===== config.mk =====
export PLATFORM = asap7
export DESIGN_NAME = serial_adder_ctrl
export DESIGN_NICKNAME = d
export VERILOG_FILES = /design/src/rtl/serial_adder_ctrl.sv
export SDC_FILE = /design/constraint.sdc
export NUM_CORES = 1
export LEC_CHECK = 0
export ABC_CLOCK_PERIOD_IN_PS = 530
export BUFFER_PORTS_ARGS = -buffer_cell BUFx2_ASAP7_75t_R
export CORE_MARGIN = 3
export CORE_UTILIZATION = 55
export CORNER = TC
export CTS_CLUSTER_DIAMETER = 50
export CTS_CLUSTER_SIZE = 10
export DETAILED_ROUTE_END_ITERATION = 16
export GPL_TIMING_DRIVEN = 0
export PLACE_DENSITY = 0.8
export REMOVE_ABC_BUFFERS = 1
export SLEW_MARGIN = 20
export SYNTH_ARGS = -nofsm -noshare
export SYNTH_HDL_FRONTEND = slang
export SYNTH_SLANG_ARGS = --single-unit
export TNS_END_PERCENT = 50

===== constraint.sdc =====
# times in ps, capacitances in fF
create_clock -name CLOCK_50 -period 530 [get_ports CLOCK_50]
set_clock_uncertainty 15 [all_clocks]
set_input_delay 53 -clock CLOCK_50 [delete_from_list [all_inputs] [get_ports CLOCK_50]]
set_output_delay 53 -clock CLOCK_50 [all_outputs]
set_load 5 [all_outputs]

===== src/rtl/serial_adder_ctrl.sv =====
// Bit-serial adder: operands shift out LSB first through a 1-bit full adder,
// result shifts into SUM from the MSB end; IDLE -> ADD (WIDTH cycles) -> FIN.

module serial_adder_bit (
    input  logic a,
    input  logic b,
    input  logic ci,
    output logic s,
    output logic co
);
    logic hs, hc, hc2;

    // two half adders with their carries merged
    assign hs  = a ^ b;
    assign hc  = a & b;
    assign s   = hs ^ ci;
    assign hc2 = hs & ci;
    assign co  = hc | hc2;
endmodule

module serial_adder_ctrl #(
    parameter int WIDTH = 8
) (
    input  logic             CLOCK_50,
    input  logic             RESET_N,
    input  logic             START,
    input  logic [WIDTH-1:0] A,
    input  logic [WIDTH-1:0] B,
    output logic             BUSY,
    output logic             DONE,
    output logic [WIDTH-1:0] SUM,
    output logic             COUT
);
    localparam int CW = $clog2(WIDTH);

    typedef enum logic [1:0] {IDLE, ADD, FIN} state_t;

    state_t           state, nstate;
    logic [WIDTH-1:0] opa, opb;
    logic             carry;
    logic [CW-1:0]    cnt;
    logic             bit_s, bit_co;
    logic             last;

    serial_adder_bit u_bit (
        .a  (opa[0]),
        .b  (opb[0]),
        .ci (carry),
        .s  (bit_s),
        .co (bit_co)
    );

    assign last = (cnt == CW'(WIDTH - 1));

    always_ff @(posedge CLOCK_50 or negedge RESET_N) begin
        if (!RESET_N) state <= IDLE;
        else          state <= nstate;
    end

    always_comb begin
        nstate = state;
        case (state)
            IDLE:    if (START) nstate = ADD;
            ADD:     if (last)  nstate = FIN;
            FIN:     nstate = IDLE;
            default: nstate = IDLE;
        endcase
    end

    always_comb begin
        BUSY = 1'b0;
        DONE = 1'b0;
        case (state)
            ADD:     BUSY = 1'b1;
            FIN:     begin BUSY = 1'b1; DONE = 1'b1; end
            default: ;
        endcase
    end

    always_ff @(posedge CLOCK_50 or negedge RESET_N) begin
        if (!RESET_N) begin
            opa   <= '0;
            opb   <= '0;
            carry <= 1'b0;
            cnt   <= '0;
            SUM   <= '0;
            COUT  <= 1'b0;
        end else if (state == IDLE && START) begin
            opa   <= A;
            opb   <= B;
            carry <= 1'b0;
            cnt   <= '0;
        end else if (state == ADD) begin
            opa   <= opa >> 1;
            opb   <= opb >> 1;
            carry <= bit_co;
            cnt   <= cnt + CW'(1);
            SUM   <= {bit_s, SUM[WIDTH-1:1]};
            if (last) COUT <= bit_co;
        end
    end
endmodule


==> metrics.md, run 1 <==
| Metric | Value |
|---|---|
| Status | completed |
| Initial Utilization | 0.596 |
| Setup Fix Bufs, Post-CTS | 0 |
| RSZ-0062 raised after global routing | no |
| Worst min-delay path class | input pin to async pin |
| Synthesized area per cell | about 0.15 sq um |
| Largest net degree at the start of global routing | 32 |
| Io pins | 30 |
| Ant diodes | 0 |
| Core region area | around 38 sq um |
| Worst-path clk slew | just under 30 ps |
| Mapped Area | roughly 23 sq um |
| CP max FO | 23 |
| Later-pin clock latency in the skew report | approximately 50 ps |
| Peak VDD IR | between 4 and 5 mV |
| Ys Warns | 1 |
| Number of H-tree levels | 2 |
| Rows | 22 |
| #FFs+latches synth | 31 |
| Pleak | between 0.015 and 0.02 uW |
| Bufs and invs on worst path | 2 |
| WS Path Type | register to primary output |
| CP arrival | between 300 and 400 ps |
| Deepest clock path buffer count | 2 |
| Yosys cell types | 23 |
| Max-cap violation count | 0 |
| Max incr delay on CP | 155 ps |
| Drt wl/cell | ~1.6 microns |
| DRT Wirelength | 423 microns |
| Setup TNS | 0 ps |
| Vias per cell | roughly 6 |
| Top-count cell post-synth | DFFASRHQNx1 |
| Input/output buffers | 29 |
| DP HPWL | approximately 320 microns |
| Worst path cell trace | INVx1 -> AND2x2 -> OR2x2 -> BUFx2 |
| GRT overflow | 0 |
| # setup viols final | 0 |
| Tmin final | between 400 and 500 ps |
| Largest family of logic cells by synthesized area | compound AO/OA/AOI/OAI gates |
| Top FF cell, synth | DFFASRHQNx1 |
| Hold Violations, Final | 0 |
| DRC errors left | 0 |
| Ys async rst share | 1.00 |
| Root Buffer | BUFx2 |
| Initial DRT Pass Iterations | 2 |
| Filler Cell Count | roughly 210 |
| Area of the multi-input gates | approximately 8.6 sq um |
| Starting DRT DRC Count | 99 |
| Syn Inst Count | 154 |
| Xor/xnor cell area share of the yosys netlist | 0 |
| Family with the most delay on the worst path | flip-flops |
| Antenna Violating Nets Remaining | 0 |
| Vias in the first global route | between 1000 and 1500 |
| Peak Freq | around 2200 MHz |
| Max-slew headroom | 0.258 |
| Layout net count | between 200 and 250 |
| CTS buffer count | 5 |
| Commonest cells in the netlist | 31 x DFFASRHQNx1, 30 x INVx1, 16 x AO21x1 |
| Post-synthesis adder-cell area fraction | 0.00905 |
| PD cells | roughly 14000 nW/um^2 |
| Post-CTS sizing | 0 |
| First-pass GRT wire length | approximately 700 microns |
| Compound-cell area share of the yosys netlist | 0.248 |
| Die H | roughly 12 microns |
| CP max-delay cell | DFFASRHQNx1 |
| Ratio of cells with drive above 1 in the final layout | 0.258 |
| Req. time, crit path | about 460 ps |
| CTS sink cnt | 31 |
| Slew Viols, Final | 0 |
| CP endpoint kind | primary output |
| CTS tree | built |
| Final worst-path cycle share | 0.848 |
| Yosys top cell by area | DFFASRHQNx1 |
| Finished Core Util | 0.720 |
| DIE AREA | 154 sq um |
| CTS hold repair buffers | 0 |
| Tot GR Track Use | 0.0350 |
| Share of the synthesized area in the top cell type | 0.521 |
| Via count | around 1500 |
| Simple-Gate Fraction of Synth Area | 0.125 |
| Storage element area | around 12 sq um |
| Seq/Total Area, Yosys | 0.521 |
| Die Wd | 12.4 microns |
| Actual slew at the worst max-slew pin | approximately 240 ps |
| Startpoint Class | register |
| Synth area leaders | DFFASRHQNx1 52%, AOI22x1 7.8%, AO21x1 6.2%, OA21x2 5.9%, INVx1 5.8% |
| Syn-to-layout area delta | 20.8% |
| GPL Wtd Cong | between 0.4 and 0.5 |
## area by class of cell
| type | instances | area share |
|---|---|---|
| tie | 31 | 0.0498 |
| timing repair buffer | 29 | 0.0776 |
| sequential | 31 | 0.431 |
| clock buffer | 8 | 0.0262 |
| tap | 44 | 0.0471 |
| multi-input combinational | 83 | 0.316 |
| inverter | 31 | 0.0514 |
## worst paths after layout
path,slack [ps],start,end,depth (start not counted)
worst max-delay path,80,state[1],BUSY,4
worst min-delay path,5,RESET_N,SUM[2],1
worst max register to register,132,state[0],opa[7],3
worst min register to register,41,opa[4],opa[4],1
max in group asynchronous,463,RESET_N,COUT,1
min in group CLOCK_50,8,B[7],opb[7],2
## state kept, by name, summed over array words and instances (netlist names)
name	flops
COUT	1
SUM	8
opb	8
state	2
cnt	3
opa	8
carry	1
## worst register-to-register path: stages, from the launching register on
cell and delay, ps:
DFFASRHQNx1 143, INVx4 62, OAI21x1 106, AO32x1 56
## metal layers
metal  GRT usage  up-vias  wire (microns)
M1             -      598               -
M2        0.0723      851             147
M3        0.0573       69             186
M4        0.0311       14              70
M5        0.0138        0              19
M6             0        0               0
M7             0        -               0
## metrics by stage
stage | cell area (sq um) | instances | power, uW | hold slack [ps] | setup slack (ps)
floorplan | 23.1 | 176 | 312 | 16.8 | 177
global placement | 26.5 | 249 | 343 | 41.1 | 140
detailed placement | 26.5 | 249 | 347 | 42.4 | 134
CTS | 27.2 | 257 | 389 | 5.86 | 79.5
global route | 27.2 | 257 | 403 | 3.34 | 61.0
finish | 27.2 | 257 | 386 | 5.08 | 80.4
## power by group
part           total [uW]  switching, uW  internal (uW)
Sequential            149           32.1            117
Clock                42.9           21.8           21.1
Combinational         194           99.2           95.2
## cell families (layout without fill, tap and decap cells)
logic type / Yosys count / in the layout
adders and majority gates: 1 / 1
buffers and inverters: 39 / 68
DFF: 31 / 31
and+or+nand+nor: 32 / 32
AOI/OAI and AO/OA: 50 / 50
other: 1 / 31
## placed cells by master (no fill, tap or decap), drive strengths merged
master,count
AND2,3
AND3,14
AO21,16
AO22,3
AO32,2
AOI21,1
AOI22,12
BUF,37
DFFASRHQN,31
FA,1
INV,31
NAND2,2
NOR2,3
OA21,13
OAI21,2
OAI22,1
OR2,1
OR3,8
OR4,1
TIEHI,31
Note: power is estimated with default switching activity, not from simulation.
==> run 2: changes to the inputs <==
--- a/config.mk
+++ b/config.mk
@@ -5,16 +5,16 @@
 export SDC_FILE = /design/constraint.sdc
 export NUM_CORES = 1
 export LEC_CHECK = 0
-export ABC_CLOCK_PERIOD_IN_PS = 530
+export ABC_CLOCK_PERIOD_IN_PS = 380
 export BUFFER_PORTS_ARGS = -buffer_cell BUFx2_ASAP7_75t_R
 export CORE_MARGIN = 3
-export CORE_UTILIZATION = 55
+export CORE_UTILIZATION = 50
 export CORNER = TC
 export CTS_CLUSTER_DIAMETER = 50
 export CTS_CLUSTER_SIZE = 10
 export DETAILED_ROUTE_END_ITERATION = 16
 export GPL_TIMING_DRIVEN = 0
-export PLACE_DENSITY = 0.8
+export PLACE_DENSITY = 0.76
 export REMOVE_ABC_BUFFERS = 1
 export SLEW_MARGIN = 20
 export SYNTH_ARGS = -nofsm -noshare
==> constraint.sdc (replaced) <==
# times in ps, capacitances in fF
create_clock -name CLOCK_50 -period 380 [get_ports CLOCK_50]
set_clock_uncertainty 15 [all_clocks]
set_input_delay 38 -clock CLOCK_50 [delete_from_list [all_inputs] [get_ports CLOCK_50]]
set_output_delay 38 -clock CLOCK_50 [all_outputs]
set_load 5 [all_outputs]
==> metrics.md, run 2 (same netlist as run 1, synthesis figures left out) <==
| Metric | Value |
|---|---|
| Status | completed |
| Max incr delay on CP | between 100 and 150 ps |
| Total Power | 530 uW |
| Die H | around 13 microns |
| DIE AREA | 162 sq um |
| DP HPWL | approximately 340 microns |
| CP max FO | 18 |
| CTS sink cnt | 31 |
| CP max-delay cell | DFFASRHQNx1 |
| PD cells | approximately 19000 nW/um^2 |
| Worst path cell trace | INVx4 -> AND2x2 -> OR2x2 -> BUFx2 |
| Seq pwr share | 0.378 |
| Slew Viols, Final | 0 |
| Number of H-tree levels | 2 |
| RR Startpoint | state[0] |
| R2R setup slack | between 20 and 30 ps |
| Io pins | 30 |
| Most frequent cells in the layout | 38 x BUFx2, 31 x DFFASRHQNx1, 31 x TIEHIx1 |
| Peak VDD IR | 6.18 mV |
| Pleak | roughly 0.017 uW |
| CTS buffer count | 5 |
| Worst min-delay path class | input pin to async pin |
| Post-CTS sizing | 0 |
| Antenna Violating Nets Remaining | 0 |
| Most common cell after layout, fill and taps aside | BUFx2 |
| Startpoint Class | register |
| Max-cap violation count | 0 |
| CP arrival | 313 ps |
| M3 wire length | around 210 microns |
| RSZ-0062 raised after global routing | no |
| Initial Utilization | 0.547 |
| Rows | 23 |
| Filler Cell Count | approximately 240 |
| Tot GR Track Use | 0.0356 |
| Layout net count | 237 |
| Top flop regs | SUM (8), opa (8), opb (8) |
| Largest net degree at the start of global routing | 32 |
| Worst-path clk slew | about 27 ps |
| Syn-to-layout area delta | 22.0% |
| Later-pin clock latency in the skew report | 49 ps |
| Ant diodes | 0 |
| Via count | 1569 |
| Hold Worst Slack | 7.61 ps |
| Switch share | 0.406 |
| Req. time, crit path | 327 ps |
| WS Path Type | register to primary output |
| Vias per cell | ~6 |
| CP endpoint kind | primary output |
| Tmin final | roughly 370 ps |
| Vias in the first global route | roughly 1500 |
| Max-slew headroom | 0.412 |
| Die Wd | between 10 and 15 microns |
| Comb pwr share | 0.536 |
| CTS tree | built |
| Post-placement cell count | roughly 250 |
| Crit Reg-Reg Endpoint | opb[7] |
| DRC errors left | 0 |
| Internal | about 320 uW |
| # setup viols final | 0 |
| Hold Violations, Final | 0 |
| Initial DRT Pass Iterations | 2 |
| Starting DRT DRC Count | 65 |
| Routed wl M4 | 68 microns |
| Clock power frac | 0.086 |
| Root Buffer | BUFx2 |
| GRT overflow | 0 |
| P_sw | approximately 220 uW |
| R2r worst-path depth | 3 |
| M2 WL | 163 microns |
| Actual slew at the worst max-slew pin | about 190 ps |
| Drt wl/cell | 1.79 microns |
| DRT Wirelength | between 400 and 500 microns |
| Finished Core Util | 0.667 |
| Deepest clock path buffer count | 2 |
| Input/output buffers | 29 |
| Ratio of cells with drive above 1 in the final layout | 0.269 |
| GPL Wtd Cong | 0.493 |
| First-pass GRT wire length | 748 microns |
| Final worst-path cycle share | 0.962 |
| Worst Setup SP | state[0] |
| Final cell count without fillers | about 260 |
| Peak Freq | roughly 2700 MHz |
| Core region area | around 41 sq um |
run 2: cell count changes in the layout (fill, tap and decap cells not counted):
cell / delta
BUFx10: -1
BUFx2: +2
BUFx6f: +2
run 2: cell type report:
cell class	count	area [sq um]	share of cell area
sequential	31	11.8	0.427
timing repair buffer	34	2.62	0.0953
multi-input combinational	83	8.62	0.313
inverter	31	1.40	0.0508
tie	31	1.36	0.0493
clock buffer	6	0.437	0.0159
tap	46	1.34	0.0487
run 2: worst max path at each step:
stage	depth (start not counted)	end	slack (ps)
2_1_floorplan	3	opa[7]	33
3_3_place_gp	3	opb[7]	-11
3_5_place_dp	3	opb[7]	-15
4_1_cts	4	BUSY	13
5_1_grt	4	BUSY	4
6_report	4	BUSY	14
run 2: per-layer routing:
metal  share of wire  vias to the layer above  global-route usage
M5             0.062                        0              0.0192
M6                 0                        0                   0
M4              0.14                       17              0.0252
M2              0.35                      855              0.0708
M3              0.44                       91              0.0615
M7                 0                        -                   0
M1                 -                      606                   -
run 2: per-stage QoR:
stage / setup WS, ps / area (sq um) / TNS [ps]
2_1_floorplan: 32.7 / 23.1 / 0
3_3_place_gp: -10.5 / 26.6 / -28.4
3_5_place_dp: -15.0 / 26.6 / -39.0
4_1_cts: 12.8 / 27.5 / 0
5_1_grt: 4.08 / 27.5 / 0
6_report: 14.5 / 27.5 / 0
run 2: what timing repair did:
action | 4_1_cts | 5_1_grt
hold endpoints to repair | 33 | 0
hold buffers | 3 | 0
setup buffers | 2 | 0
setup endpoints to repair | 5 | 0
run 2: power groups by stage:
stage	Clock (uW)	Sequential (uW)	Combinational, uW
6_report	45.4	201	284
5_1_grt	49.5	203	299
4_1_cts	46.3	201	287
3_5_place_dp	0	212	273
3_3_place_gp	0	210	268
2_1_floorplan	0	205	230
run 2: critical path, delay by kind of cell (launching register included):
kind	cells	cell delay (ps)
buffers and inverters	2	68
DFF	1	116
and+or+nand+nor	2	74
==> run 3: changes to the inputs <==
--- a/config.mk
+++ b/config.mk
@@ -8,13 +8,14 @@
 export ABC_CLOCK_PERIOD_IN_PS = 380
 export BUFFER_PORTS_ARGS = -buffer_cell BUFx2_ASAP7_75t_R
 export CORE_MARGIN = 3
-export CORE_UTILIZATION = 50
+export CORE_UTILIZATION = 52
 export CORNER = TC
+export CTS_BUF_LIST = BUFx2_ASAP7_75t_R BUFx4_ASAP7_75t_R BUFx8_ASAP7_75t_R
 export CTS_CLUSTER_DIAMETER = 50
 export CTS_CLUSTER_SIZE = 10
 export DETAILED_ROUTE_END_ITERATION = 16
 export GPL_TIMING_DRIVEN = 0
-export PLACE_DENSITY = 0.76
+export PLACE_DENSITY = 0.79
 export REMOVE_ABC_BUFFERS = 1
 export SLEW_MARGIN = 20
 export SYNTH_ARGS = -nofsm -noshare
==> metrics.md, run 3 (same netlist as run 1, synthesis figures left out) <==
| Metric | Value |
|---|---|
| Syn-to-layout area delta | 24.0% |
| Worst min-delay path class | input pin to async pin |
| Initial Utilization | 0.556 |
| Worst-path clk slew | between 20 and 30 ps |
| Number of cells on the critical path | 4 |
| Pleak | 0.0176 uW |
| Status | completed |
| Crit Reg-Reg Endpoint | opb[7] |
| Number of H-tree levels | 2 |
| Layout net count | around 240 |
| CTS buffer count | 5 |
| Later-pin clock latency in the skew report | approximately 51 ps |
| Max-cap violation count | 0 |
| Core region area | between 40 and 50 sq um |
| Input/output buffers | 29 |
| GPL Wtd Cong | ~0.49 |
| Setup WS pre-CTS | -20.9 ps |
| Comb pwr share | 0.528 |
| Tot GR Track Use | 0.0368 |
| Switch share | 0.396 |
| Most common cell after layout, fill and taps aside | BUFx2 |
| RSZ-0062 raised after global routing | no |
| Peak VDD IR | 6.51 mV |
| R2r worst-path depth | 2 |
| PD cells | 19800 nW/um^2 |
| Io pins | 30 |
| Deepest clock path buffer count | 2 |
| Final WS setup | 15.6 ps |
| WS Path Type | register to primary output |
| First-pass GRT wire length | between 700 and 800 microns |
| CP endpoint kind | primary output |
| Tmin final | between 300 and 400 ps |
| Post-CTS sizing | 0 |
| Slew Viols, Final | 0 |
| Peak Freq | approximately 2700 MHz |
| P_sw | approximately 220 uW |
| DRC errors left | 0 |
| CP max FO | 13 |
| GRT overflow | 0 |
| Max incr delay on CP | between 100 and 150 ps |
| Top flop regs | SUM (8), opa (8), opb (8) |
| Bufs and invs on worst path | 2 |
| Starting DRT DRC Count | 64 |
| Antenna Violating Nets Remaining | 0 |
| Worst path cell trace | INVx1 -> AND2x2 -> OR2x2 -> BUFx2 |
| CP max-delay cell | DFFASRHQNx1 |
| R2R setup slack | 81 ps |
| Finished Core Util | 0.689 |
| Seq pwr share | 0.353 |
| Die Wd | between 10 and 15 microns |
| Startpoint Class | register |
| Max-slew headroom | 0.407 |
| Largest net degree at the start of global routing | 32 |
| Root Buffer | BUFx2 |
| DRT Wirelength | 474 microns |
| CTS sink cnt | 31 |
| Initial DRT Pass Iterations | 3 |
| Req. time, crit path | about 330 ps |
| Clock power frac | 0.118 |
| Rows | 23 |
| CP arrival | 311 ps |
| Ratio of cells with drive above 1 in the final layout | 0.279 |
| Worst Setup SP | state[1] |
| Die H | 12.6 microns |
| Via count | around 1600 |
| Family with the most delay on the worst path | flip-flops |
| Drt wl/cell | 1.79 microns |
| Final worst-path cycle share | 0.959 |
| DP HPWL | ~340 microns |
| Ant diodes | 0 |
| Setup TNS | 0 ps |
| Crit path capture | BUSY |
| Vias per cell | approximately 6.1 |
| Hold Violations, Final | 0 |
| Vias in the first global route | 1487 |
| RR Startpoint | state[1] |
| CTS tree | built |
| DIE AREA | 158 sq um |
| Internal | 334 uW |
| # setup viols final | 0 |
| Actual slew at the worst max-slew pin | 190 ps |
| Most frequent cells in the layout | 38 x BUFx2, 31 x DFFASRHQNx1, 31 x TIEHIx1 |
## run 3: what timing repair did
item | in CTS | in global routing
endpoints found under the hold margin | 33 | 0
hold buffers | 3 | 0
setup endpoints to repair | 8 | 1
setup buffers | 2 | 1
## run 3: layer usage
| layer | global-route usage | wire length [microns] |
|---|---|---|
| M7 | 0 | 0 |
| M5 | 0.0189 | 30 |
| M2 | 0.0761 | 168 |
| M4 | 0.0248 | 68 |
| M3 | 0.0626 | 205 |
| M6 | 0 | 0 |
## run 3: final cells by class
| type | count | area [sq um] |
|---|---|---|
| clock buffers | 8 | 0.787 |
| fillers | 223 | 12.6 |
| inverters | 31 | 1.40 |
| multi-input cells | 83 | 8.62 |
| flip-flops and latches | 31 | 11.8 |
| well taps | 46 | 1.34 |
| tie cells | 31 | 1.36 |
| repair buffers | 35 | 2.71 |
## run 3: worst reg2reg max path, stage delays in order, from the launching register on
cell and delay (ps):
DFFASRHQNx1 113, OAI21x1 102, AO32x1 65
## run 3: worst min-delay path by stage
stage                     depth (start not counted)  slack (ps)     from     end
final                                             2           6  RESET_N  SUM[3]
after global routing                              3           3     A[7]  opa[7]
after CTS                                         3           6     A[7]  opa[7]
after detailed placement                          1          42   opb[2]  opb[2]
after global placement                            1          41   opb[6]  opb[6]
after floorplan                                   0           2  RESET_N    COUT
## run 3: power groups by stage
stage               registers, uW  logic (uW)  clock network [uW]
finish                        195         292                65.4
CTS                           201         288                65.7
global placement              210         269                   0
floorplan                     205         230                   0
global route                  198         309                69.1
detailed placement            212         274                   0
## run 3: stage by stage
step	hold slack [ps]	cell area [sq um]	instances	power, uW
detailed placement	41.9	26.6	251	486
CTS	6.20	27.9	264	554
floorplan	1.84	23.1	176	435
global route	3.40	28.0	265	576
finish	5.65	28.0	265	553
global placement	41.2	26.6	251	479
